--- config.mk ---
export PLATFORM = asap7
export DESIGN_NAME = hazard_ctrl
export DESIGN_NICKNAME = d
export VERILOG_FILES = /design/src/rtl/hazard_ctrl.sv
export SDC_FILE = /design/constraint.sdc
export NUM_CORES = 1
export LEC_CHECK = 0
export ABC_AREA = 0
export BUFFER_PORTS_ARGS = -buffer_cell BUFx2_ASAP7_75t_R
export CORE_AREA = 1 1 5.1 5.3
export CORNER = WC
export CTS_CLUSTER_DIAMETER = 15
export DETAILED_ROUTE_END_ITERATION = 16
export DIE_AREA = 0 0 6.1 6.3
export HOLD_SLACK_MARGIN = 5.0
export SLEW_MARGIN = 20
export SYNTH_ARGS = -nofsm -noshare
export SYNTH_HDL_FRONTEND = slang
export SYNTH_SLANG_ARGS = --single-unit
--- constraint.sdc ---
# times in ps, capacitances in fF
create_clock -name clk_i -period 700 [get_ports clk_i]
set_input_delay 35 -clock clk_i [delete_from_list [all_inputs] [get_ports clk_i]]
set_output_delay 35 -clock clk_i [all_outputs]
set_load 10 [all_outputs]
--- src/rtl/hazard_ctrl.sv ---
// rtl/hazard_ctrl.sv - load-use / branch / D-cache-miss pipeline hazard controller
// Optional perf counters guarded by HAZARD_CTRL_PERF_CNT_EN.
module hazard_ctrl (
    input  logic        clk_i,
    input  logic        rst_i,
    input  logic        IDEX_MemRead_i,
    input  logic [4:0]  IDEX_rd_addr_i,
    input  logic [4:0]  IFID_rs1_addr_i,
    input  logic [4:0]  IFID_rs2_addr_i,
    input  logic        branch_taken_i,
    input  logic        mem_req_i,
    input  logic        mem_hit_i,
    input  logic        mem_ack_i,
    output logic        pc_write_o,
    output logic        ifid_write_o,
    output logic        ifid_flush_o,
    output logic        idex_bubble_o,
    output logic        mem_stall_o,
`ifdef HAZARD_CTRL_PERF_CNT_EN
    output logic [15:0] memstall_cnt_o,
    output logic [15:0] bubble_cnt_o,
`endif
    output logic        dmem_req_o
);

    typedef enum logic {ST_RUN, ST_MISS} state_t;

    state_t r_state;
    logic   w_miss_start;
    logic   w_mem_stall;
    logic   w_hazard;

    // Everything is gated by rst_i so outputs are all-zero while reset is held.
    assign w_miss_start = ~rst_i & (r_state == ST_RUN) & mem_req_i & ~mem_hit_i;
    assign w_mem_stall  = ~rst_i & (w_miss_start | ((r_state == ST_MISS) & ~mem_ack_i));
    assign w_hazard     = IDEX_MemRead_i & (IDEX_rd_addr_i != 5'd0) &
                          ((IDEX_rd_addr_i == IFID_rs1_addr_i) |
                           (IDEX_rd_addr_i == IFID_rs2_addr_i));

    always_ff @(posedge clk_i) begin
        if (rst_i) begin
            r_state <= ST_RUN;
        end else begin
            case (r_state)
                ST_RUN:  if (w_miss_start) r_state <= ST_MISS;
                ST_MISS: if (mem_ack_i)    r_state <= ST_RUN;
                default:                   r_state <= ST_RUN;
            endcase
        end
    end

    always_comb begin
        pc_write_o    = 1'b0;
        ifid_write_o  = 1'b0;
        ifid_flush_o  = 1'b0;
        idex_bubble_o = 1'b0;
        mem_stall_o   = w_mem_stall;
        dmem_req_o    = w_miss_start;
        if (rst_i || w_mem_stall) begin
            pc_write_o   = 1'b0;
        end else if (w_hazard) begin
            idex_bubble_o = 1'b1;
        end else if (branch_taken_i) begin
            pc_write_o   = 1'b1;
            ifid_write_o = 1'b1;
            ifid_flush_o = 1'b1;
        end else begin
            pc_write_o   = 1'b1;
            ifid_write_o = 1'b1;
        end
    end

`ifdef HAZARD_CTRL_PERF_CNT_EN
    logic [15:0] r_memstall_cnt;
    logic [15:0] r_bubble_cnt;

    always_ff @(posedge clk_i) begin
        if (rst_i) begin
            r_memstall_cnt <= 16'd0;
            r_bubble_cnt   <= 16'd0;
        end else begin
            if (mem_stall_o && (r_memstall_cnt != 16'hFFFF))
                r_memstall_cnt <= r_memstall_cnt + 16'd1;
            if (idex_bubble_o && (r_bubble_cnt != 16'hFFFF))
                r_bubble_cnt <= r_bubble_cnt + 16'd1;
        end
    end

    assign memstall_cnt_o = r_memstall_cnt;
    assign bubble_cnt_o   = r_bubble_cnt;
`else
    // Counters absent in this build.
`endif

endmodule
==> results_dict.tcl, run 1 <==
set metrics [dict create \
    fin_crit_ps 344 \
    fp-row-count 15 \
    end_kind "primary output" \
    cap_violations 0 \
    synth_top_cell_by_area "XOR2x2" \
    synth_warnings 1 \
    top_regs "r_state: 1 flops" \
    cts_resized 0 \
    synthTopCellsByArea "XOR2x2 44%, DFFHQNx1 8.0%, AOI21x1 6.4%" \
    syn_to_final_growth_pct 76.0 \
    io-pin-count 28 \
    grt_start_max_net_pins 5 \
    die-area_um2 38.4 \
    clock.fmax_ghz 2.91 \
    drive_above_1_share_pct 80.0 \
    instances_no_fill 85 \
    insertedDiodeCount 0 \
    syn_nets 51 \
    timing.setup.tns_ps 0 \
    min_to "r_state" \
    power_density_nw_per_um2 1440 \
    numPlacedInstances 85 \
    wl_m3_um 31 \
    place_ws_ps 355 \
    drcViolationCount 0 \
    r2r_end "r_state" \
    die_h_um 6.30 \
    start_util_pct 22.2 \
    grt_pass1_wl_um 143 \
    hpwl_um 86.2 \
    cp_max_fo 3 \
    vias_per_cell 4.04 \
    m2Wirelength_um 27 \
    grt.total_usage_pct 2.79 \
    port_buffers 27 \
    path_common_cell "BUFx2" \
    cpPeakStageDelay_ps 72 \
    fin_crit_sh_pct 49.1 \
    hold_class "primary input to flip-flop" \
    largest_reg_flops 1 \
    finalWirelength_um 85 \
    crit_type "primary input to primary output" \
    arrival_ps 309 \
    synth_cell_types 14 \
    dr_wl_m4_um 15 \
    whs_ps 62.8 \
    leakagePower_nw 68.7 \
    place_congestion 0.475 \
    slew_headroom_pct 74.5 \
    max-vdd-ir-drop_mv 0.293 \
    hold_buffers 0 \
    hold_violations 0 \
    cp-start-kind "primary input" \
    clock_skew_ps 0 \
    hp-start "rst_i" \
    required_ps 665 \
    synth.yosys.seq_area_share_pct 8.00 \
    fin_nets 79 \
    reg2reg_slack_ps 511 \
    fp.coreArea_um2 16.4 \
    max_slew.worst_pin.slew_ps 81.5 \
    ant_nets 0 \
    status "finished, final reports clean" \
    ys_seq_elements 1 \
    synth_area_per_cell_um2 0.126 \
    grt_pass1_vias 403 \
    rsz0062_at_grt "false" \
    slew_viol_final 0 \
    netlist_area_um2 3.65 \
    dr.pass1.iters 1 \
    synth_cells 29 \
    regMostFlops "r_state" \
    grt-ovfl-total 0 \
    cp_slowest_cell "OR5x1" \
    wire_per_inst_um 1.00 \
    setup_slack_ps 356 \
    critical_path.cell_chain "BUFx2 -> XOR2x2 -> OR5x1 -> AO21x2 -> AND2x4 -> BUFx2" \
    synth_top_area_share_pct 44.0 \
    rr_worst_depth 3 \
    clk_latency_ps 0.05 \
    die_w_um 6.10 \
    drt_iter0_drc 0 \
    post_cts.repair.setup_buffers 0 \
    clk_pin_slew_ps 0.2 \
    setup_viol 0 \
    whs_path_depth 2 \
    rr_startpoint "r_state" \
    num_vias 343 \
]
==> power by group <==
part | switching [mW] | internal (mW) | leakage (nW)
clock | 0 | 0 | 0
sequential | 0.0000433 | 0.00146 | 2.72
combinational | 0.00369 | 0.00400 | 66.0
==> cell usage in the layout, fill, tap and decap left out, drive strengths merged <==
cell type,synthesis,layout
NAND2,2,2
INV,2,2
DFFHQN,1,1
AND2,1,1
OR2,2,2
AOI21,2,2
AND3,1,1
OR5,3,3
XOR2,10,10
NOR2,2,2
BUF,1,27
OA211,1,1
AO21,1,1
==> worst max-delay path, delay by kind of cell <==
kind	cells	cell delay (ps)
buf+inv	2	82
compound gates	1	47
simple gates	2	103
xor+xnor	1	41
==> cell usage after synthesis (all sizes together) <==
library cell  count
OR5               3
NAND2             2
AND2              1
NOR2              2
DFFHQN            1
OA211             1
INV               2
AND3              1
OR2               2
AOI21             2
BUF               1
XOR2             10
AO21              1
==> logic make-up (layout without fill, tap and decap cells) <==
logic type | after synthesis | after routing | share of synthesized area (%)
buf+inv | 3 | 29 | 4.40
xor+xnor | 10 | 10 | 44.0
compound gates | 4 | 4 | 12.4
flops | 1 | 1 | 8.00
simple gates | 11 | 11 | 31.2
==> per-layer routing <==
metal | track usage (%) | part of all wire [%]
M3 | 4.96 | 36
M6 | 0 | 0
M4 | 2.06 | 18
M2 | 4.78 | 32
M7 | 0 | 0
M5 | 2.07 | 13
==> worst max-delay path by stage <==
stage | slack, ps | from | to
4_1_cts | 355 | IDEX_rd_addr_i[3] | pc_write_o
2_1_floorplan | 373 | IFID_rs1_addr_i[3] | pc_write_o
6_report | 356 | IDEX_rd_addr_i[3] | pc_write_o
5_1_grt | 351 | IDEX_rd_addr_i[3] | ifid_write_o
3_3_place_gp | 357 | IDEX_rd_addr_i[3] | ifid_write_o
3_5_place_dp | 355 | IDEX_rd_addr_i[3] | pc_write_o
==> cell type report <==
type,count,area (µm²)
flip-flops and latches,1,0.292
repair buffers,27,1.97
fillers,89,9.99
multi-input cells,25,3.19
inverters,2,0.0875
well taps,30,0.875
==> per-stage QoR <==
| step | instance area, µm² | power [mW] | utilization [%] |
|---|---|---|---|
| 3_3_place_gp | 6.42 | 0.00930 | 39.1 |
| 4_1_cts | 6.42 | 0.00932 | 39.1 |
| 2_1_floorplan | 3.65 | 0.00671 | - |
| 6_report | 6.42 | 0.00926 | 39.1 |
| 3_5_place_dp | 6.42 | 0.00931 | 39.1 |
| 5_1_grt | 6.42 | 0.00957 | 39.1 |
Note: power is estimated with default switching activity, not from simulation.
==> run 2: changes to the inputs <==
- clock period: 700 -> 325 ps (I/O delays scaled with it)
==> run 2 against run 1 <==
  * Sequential share of layout area unchanged
  * Critical path depth unchanged
  * Cell count unchanged
  * Die area unchanged
  * Global-route usage up 0.096 points
  * Register-to-register slack worse by 370 ps
==> results_dict.tcl, run 2 (synthesized netlist as in run 1, its figures left out) <==
set metrics [dict create \
    port_buffers 27 \
    clk_latency_ps 0.05 \
    end_kind "primary output" \
    wire_per_inst_um 1.04 \
    fin_crit_sh_pct 94.2 \
    cts_resized 0 \
    syn_to_final_growth_pct 76.0 \
    io-pin-count 28 \
    arrival_ps 290 \
    fillCellCount 100 \
    top_regs "r_state: 1 flops" \
    m2Wirelength_um 31 \
    hold_buffers 0 \
    slew_headroom_pct 74.3 \
    place_congestion 0.475 \
    power_density_nw_per_um2 3100 \
    grt_pass1_vias 417 \
    start_util_pct 22.2 \
    numPlacedInstances 85 \
    grt-ovfl-total 0 \
    vias_per_cell 4.11 \
    fp.coreArea_um2 16.4 \
    die-area_um2 38.4 \
    status "finished, final reports clean" \
    crit_type "primary input to primary output" \
    hold_class "primary input to flip-flop" \
    ant_nets 0 \
    cp-start-kind "primary input" \
    dr.pass1.iters 2 \
    dr_wl_m4_um 11 \
    largest_reg_flops 1 \
    final_cell_mix "27 x BUFx2, 10 x XOR2x2" \
    finalPower_uw 19.9 \
    rsz0062_at_grt "false" \
    die_w_um 6.10 \
    max-vdd-ir-drop_mv 0.756 \
    required_ps 309 \
    fin_crit_ps 306 \
    clock.fmax_ghz 3.27 \
    regMostFlops "r_state" \
    hpwl_um 89.2 \
    timing.setup.tns_ps 0 \
    final_util_pct 39.1 \
    wl_m3_um 33 \
    clock_skew_ps 0 \
    cp_max_fo 3 \
    clk_pin_slew_ps 0.2 \
    finalWirelength_um 88 \
    post_cts.repair.setup_buffers 0 \
    grt_pass1_wl_um 148 \
    setup_viol 0 \
    drive_above_1_share_pct 80.0 \
    final_common_cell "BUFx2" \
    num_vias 349 \
    slew_viol_final 0 \
    max_slew.worst_pin.slew_ps 82.2 \
    grt_start_max_net_pins 5 \
    leakagePower_nw 68.7 \
    cap_violations 0 \
    insertedDiodeCount 0 \
    instances_no_fill 85 \
    fp-row-count 15 \
    fin_nets 79 \
    drt_iter0_drc 1 \
    hold_violations 0 \
    drcViolationCount 0 \
    grt.total_usage_pct 2.88 \
    die_h_um 6.30 \
]
[run 2: cell counts in the layout (fill, tap and decap cells not counted)]
No cell type changed its count.
[run 2: stage by stage]
stage                     hold slack [ps]  worst slack, ps  instance area (µm²)
after CTS                            45.0             18.2                 6.42
after global routing                 46.7             14.1                 6.42
after floorplan                      7.57             18.6                 3.65
after global placement               44.6             19.2                 6.42
after detailed placement             45.0             18.2                 6.42
final                                44.1             18.8                 6.42
[run 2: path summary, 6_finish.rpt]
kind,from,depth (start not counted),end,slack (ps)
max,IDEX_rd_addr_i[3],6,pc_write_o,19
min,rst_i,2,r_state,44
max reg2reg,r_state,3,r_state,137
min reg2reg,r_state,2,r_state,111
[run 2: worst max-delay path: stages]
cell    delay (ps)
BUFx2           29
XOR2x2          41
OR5x1           72
AO21x2          47
AND2x4          31
BUFx2           53
[run 2: where the power goes]
part	switching [mW]	internal, mW
logic	0.00799	0.00861
clock network	0	0
registers	0.0000929	0.00315
total	0.00808	0.0118
[run 2: layout make-up]
class                      instances  area [µm²]  share of cell area (%)
multi-input combinational         25        3.19                    49.8
timing repair buffer              27        1.97                    30.7
tap                               30       0.875                    13.6
sequential                         1       0.292                    4.55
inverter                           2      0.0875                    1.36
[run 2: layer usage]
| metal | up-vias | track usage [%] | share of wire, % |
|---|---|---|---|
| M1 | 151 | - | - |
| M2 | 154 | 5.29 | 35 |
| M3 | 30 | 5.37 | 38 |
| M4 | 14 | 1.38 | 13 |
| M5 | 0 | 2.18 | 14 |
| M6 | 0 | 0 | 0 |
| M7 | - | 0 | 0 |
==> run 3: changes to the inputs <==
- clock period: 325 -> 250 ps (I/O delays scaled with it)
==> run 3 against run 2 <==
  * The flow now finishes with violations (setup timing)
  * Total power up 59%
  * Largest power group unchanged
  * First-iteration DRC count grew to 3.0 times the previous value
  * Sequential power is 30% higher
  * Setup slack got worse by 43 ps
  * Clock skew unchanged
  * Critical path depth did not move
  * Largest cell class unchanged
==> results_dict.tcl, run 3 (synthesized netlist as in run 1, its figures left out) <==
set metrics [dict create \
    clk_latency_ps 0.03 \
    start_util_pct 22.2 \
    setup_slack_ps -24.1 \
    fin_crit_ps 274 \
    vias_per_cell 4.01 \
    insertedDiodeCount 0 \
    hpwl_um 88.7 \
    regMostFlops "r_state" \
    slew_viol_final 0 \
    io-pin-count 28 \
    required_ps 238 \
    wl_m3_um 38 \
    finalWirelength_um 92 \
    post_dp_cell_area_um2 6.52 \
    largest_reg_flops 1 \
    dr.pass1.iters 2 \
    place_ws_ps -57.1 \
    die_w_um 6.10 \
    max_slew.worst_pin.slew_ps 80.7 \
    end_kind "primary output" \
    grt.total_usage_pct 3.13 \
    place_congestion 0.469 \
    leakagePower_nw 105 \
    m2Wirelength_um 27 \
    rsz0062_at_grt "true" \
    final_area_um2 7.65 \
    hold_class "primary input to flip-flop" \
    max-vdd-ir-drop_mv 1.34 \
    status "complete, but fails checks" \
    cp-start-kind "primary input" \
    grt_pass1_wl_um 160 \
    die-area_um2 38.4 \
    drive_above_1_share_pct 80.4 \
    drt_iter0_drc 3 \
    grt_pass1_vias 432 \
    cap_violations 0 \
    fin_nets 80 \
    final_common_cell "BUFx2" \
    final_cell_mix "14 x BUFx2, 10 x XOR2x2, 6 x BUFx6f, 3 x BUFx3, 3 x BUFx12f" \
    failed_checks "setup timing" \
    wire_per_inst_um 1.07 \
    clock_skew_ps 0 \
    grt-ovfl-total 0 \
    drcViolationCount 0 \
    syn_to_final_growth_pct 110 \
    port_buffers 27 \
    arrival_ps 262 \
    hold_violations 0 \
    fin_crit_sh_pct 110 \
    grt_start_max_net_pins 5 \
    fp.coreArea_um2 16.4 \
    power_density_nw_per_um2 4130 \
    clock.fmax_ghz 3.65 \
    ant_nets 0 \
    num_vias 345 \
    crit_type "primary input to primary output" \
    setup_viol 4 \
    reg2reg_slack_ps 49 \
    die_h_um 6.30 \
    post_cts.repair.setup_buffers 0 \
    fp-row-count 15 \
    cp_max_fo 3 \
    dr_wl_m4_um 10 \
    clk_pin_slew_ps 0.09 \
    slew_headroom_pct 74.8 \
    top_regs "r_state: 1 flops" \
]
## run 3: cell types whose count changed in the layout (fill, tap and decap cells not counted), sizes merged
cell and delta:
BUF +1
## run 3: area by class of cell
| class | count | area, µm² |
|---|---|---|
| multi-input combinational | 25 | 3.22 |
| timing repair buffer | 28 | 3.18 |
| tap | 30 | 0.875 |
| fill | 100 | 8.75 |
| inverter | 2 | 0.0875 |
| sequential | 1 | 0.292 |
## run 3: path summary, 6_finish.rpt
kind | start | end | depth (start not counted)
hold / removal | rst_i | r_state | 2
hold reg to reg | r_state | r_state | 3
setup reg to reg | r_state | r_state | 3
setup / recovery | IFID_rs1_addr_i[1] | pc_write_o | 6
## run 3: power breakdown
part / internal, mW / switching, mW
clock network: 0 / 0
registers: 0.00410 / 0.000124
logic: 0.0164 / 0.0109
total: 0.0205 / 0.0110
## run 3: metrics by stage
stage / power, mW / instances / hold WS, ps / util [%] / TNS [ps]
finish: 0.0316 / 86 / 42.2 / 46.7 / -84.3
global route: 0.0325 / 86 / 45.3 / 46.7 / -111
floorplan: 0.0202 / 29 / 3.82 / - / -57.2
CTS: 0.0316 / 86 / 41.7 / 46.5 / -88.1
detailed placement: 0.0263 / 86 / 41.9 / 39.7 / -203
global placement: 0.0262 / 86 / 41.3 / 39.7 / -204
## run 3: critical path, stage by stage
cell and delay [ps]:
BUFx2 24, XOR2x2 38, OR5x1 67, AO21x2 46, AND2x6 40, BUFx12f 31
## run 3: per-layer routing
metal	vias up	global-route usage, %	share of wire (%)
M1	153	-	-
M2	150	4.78	29
M3	28	6.18	41
M4	14	1.72	11
M5	0	2.72	16
M6	0	0	0
M7	-	0	0
## run 3: timing repair
action                                  4_1_cts  5_1_grt
hold buffers                                  0        0
gates resized for setup                      36        1
endpoints found under the setup margin        4        4
pin swaps                                     9        3
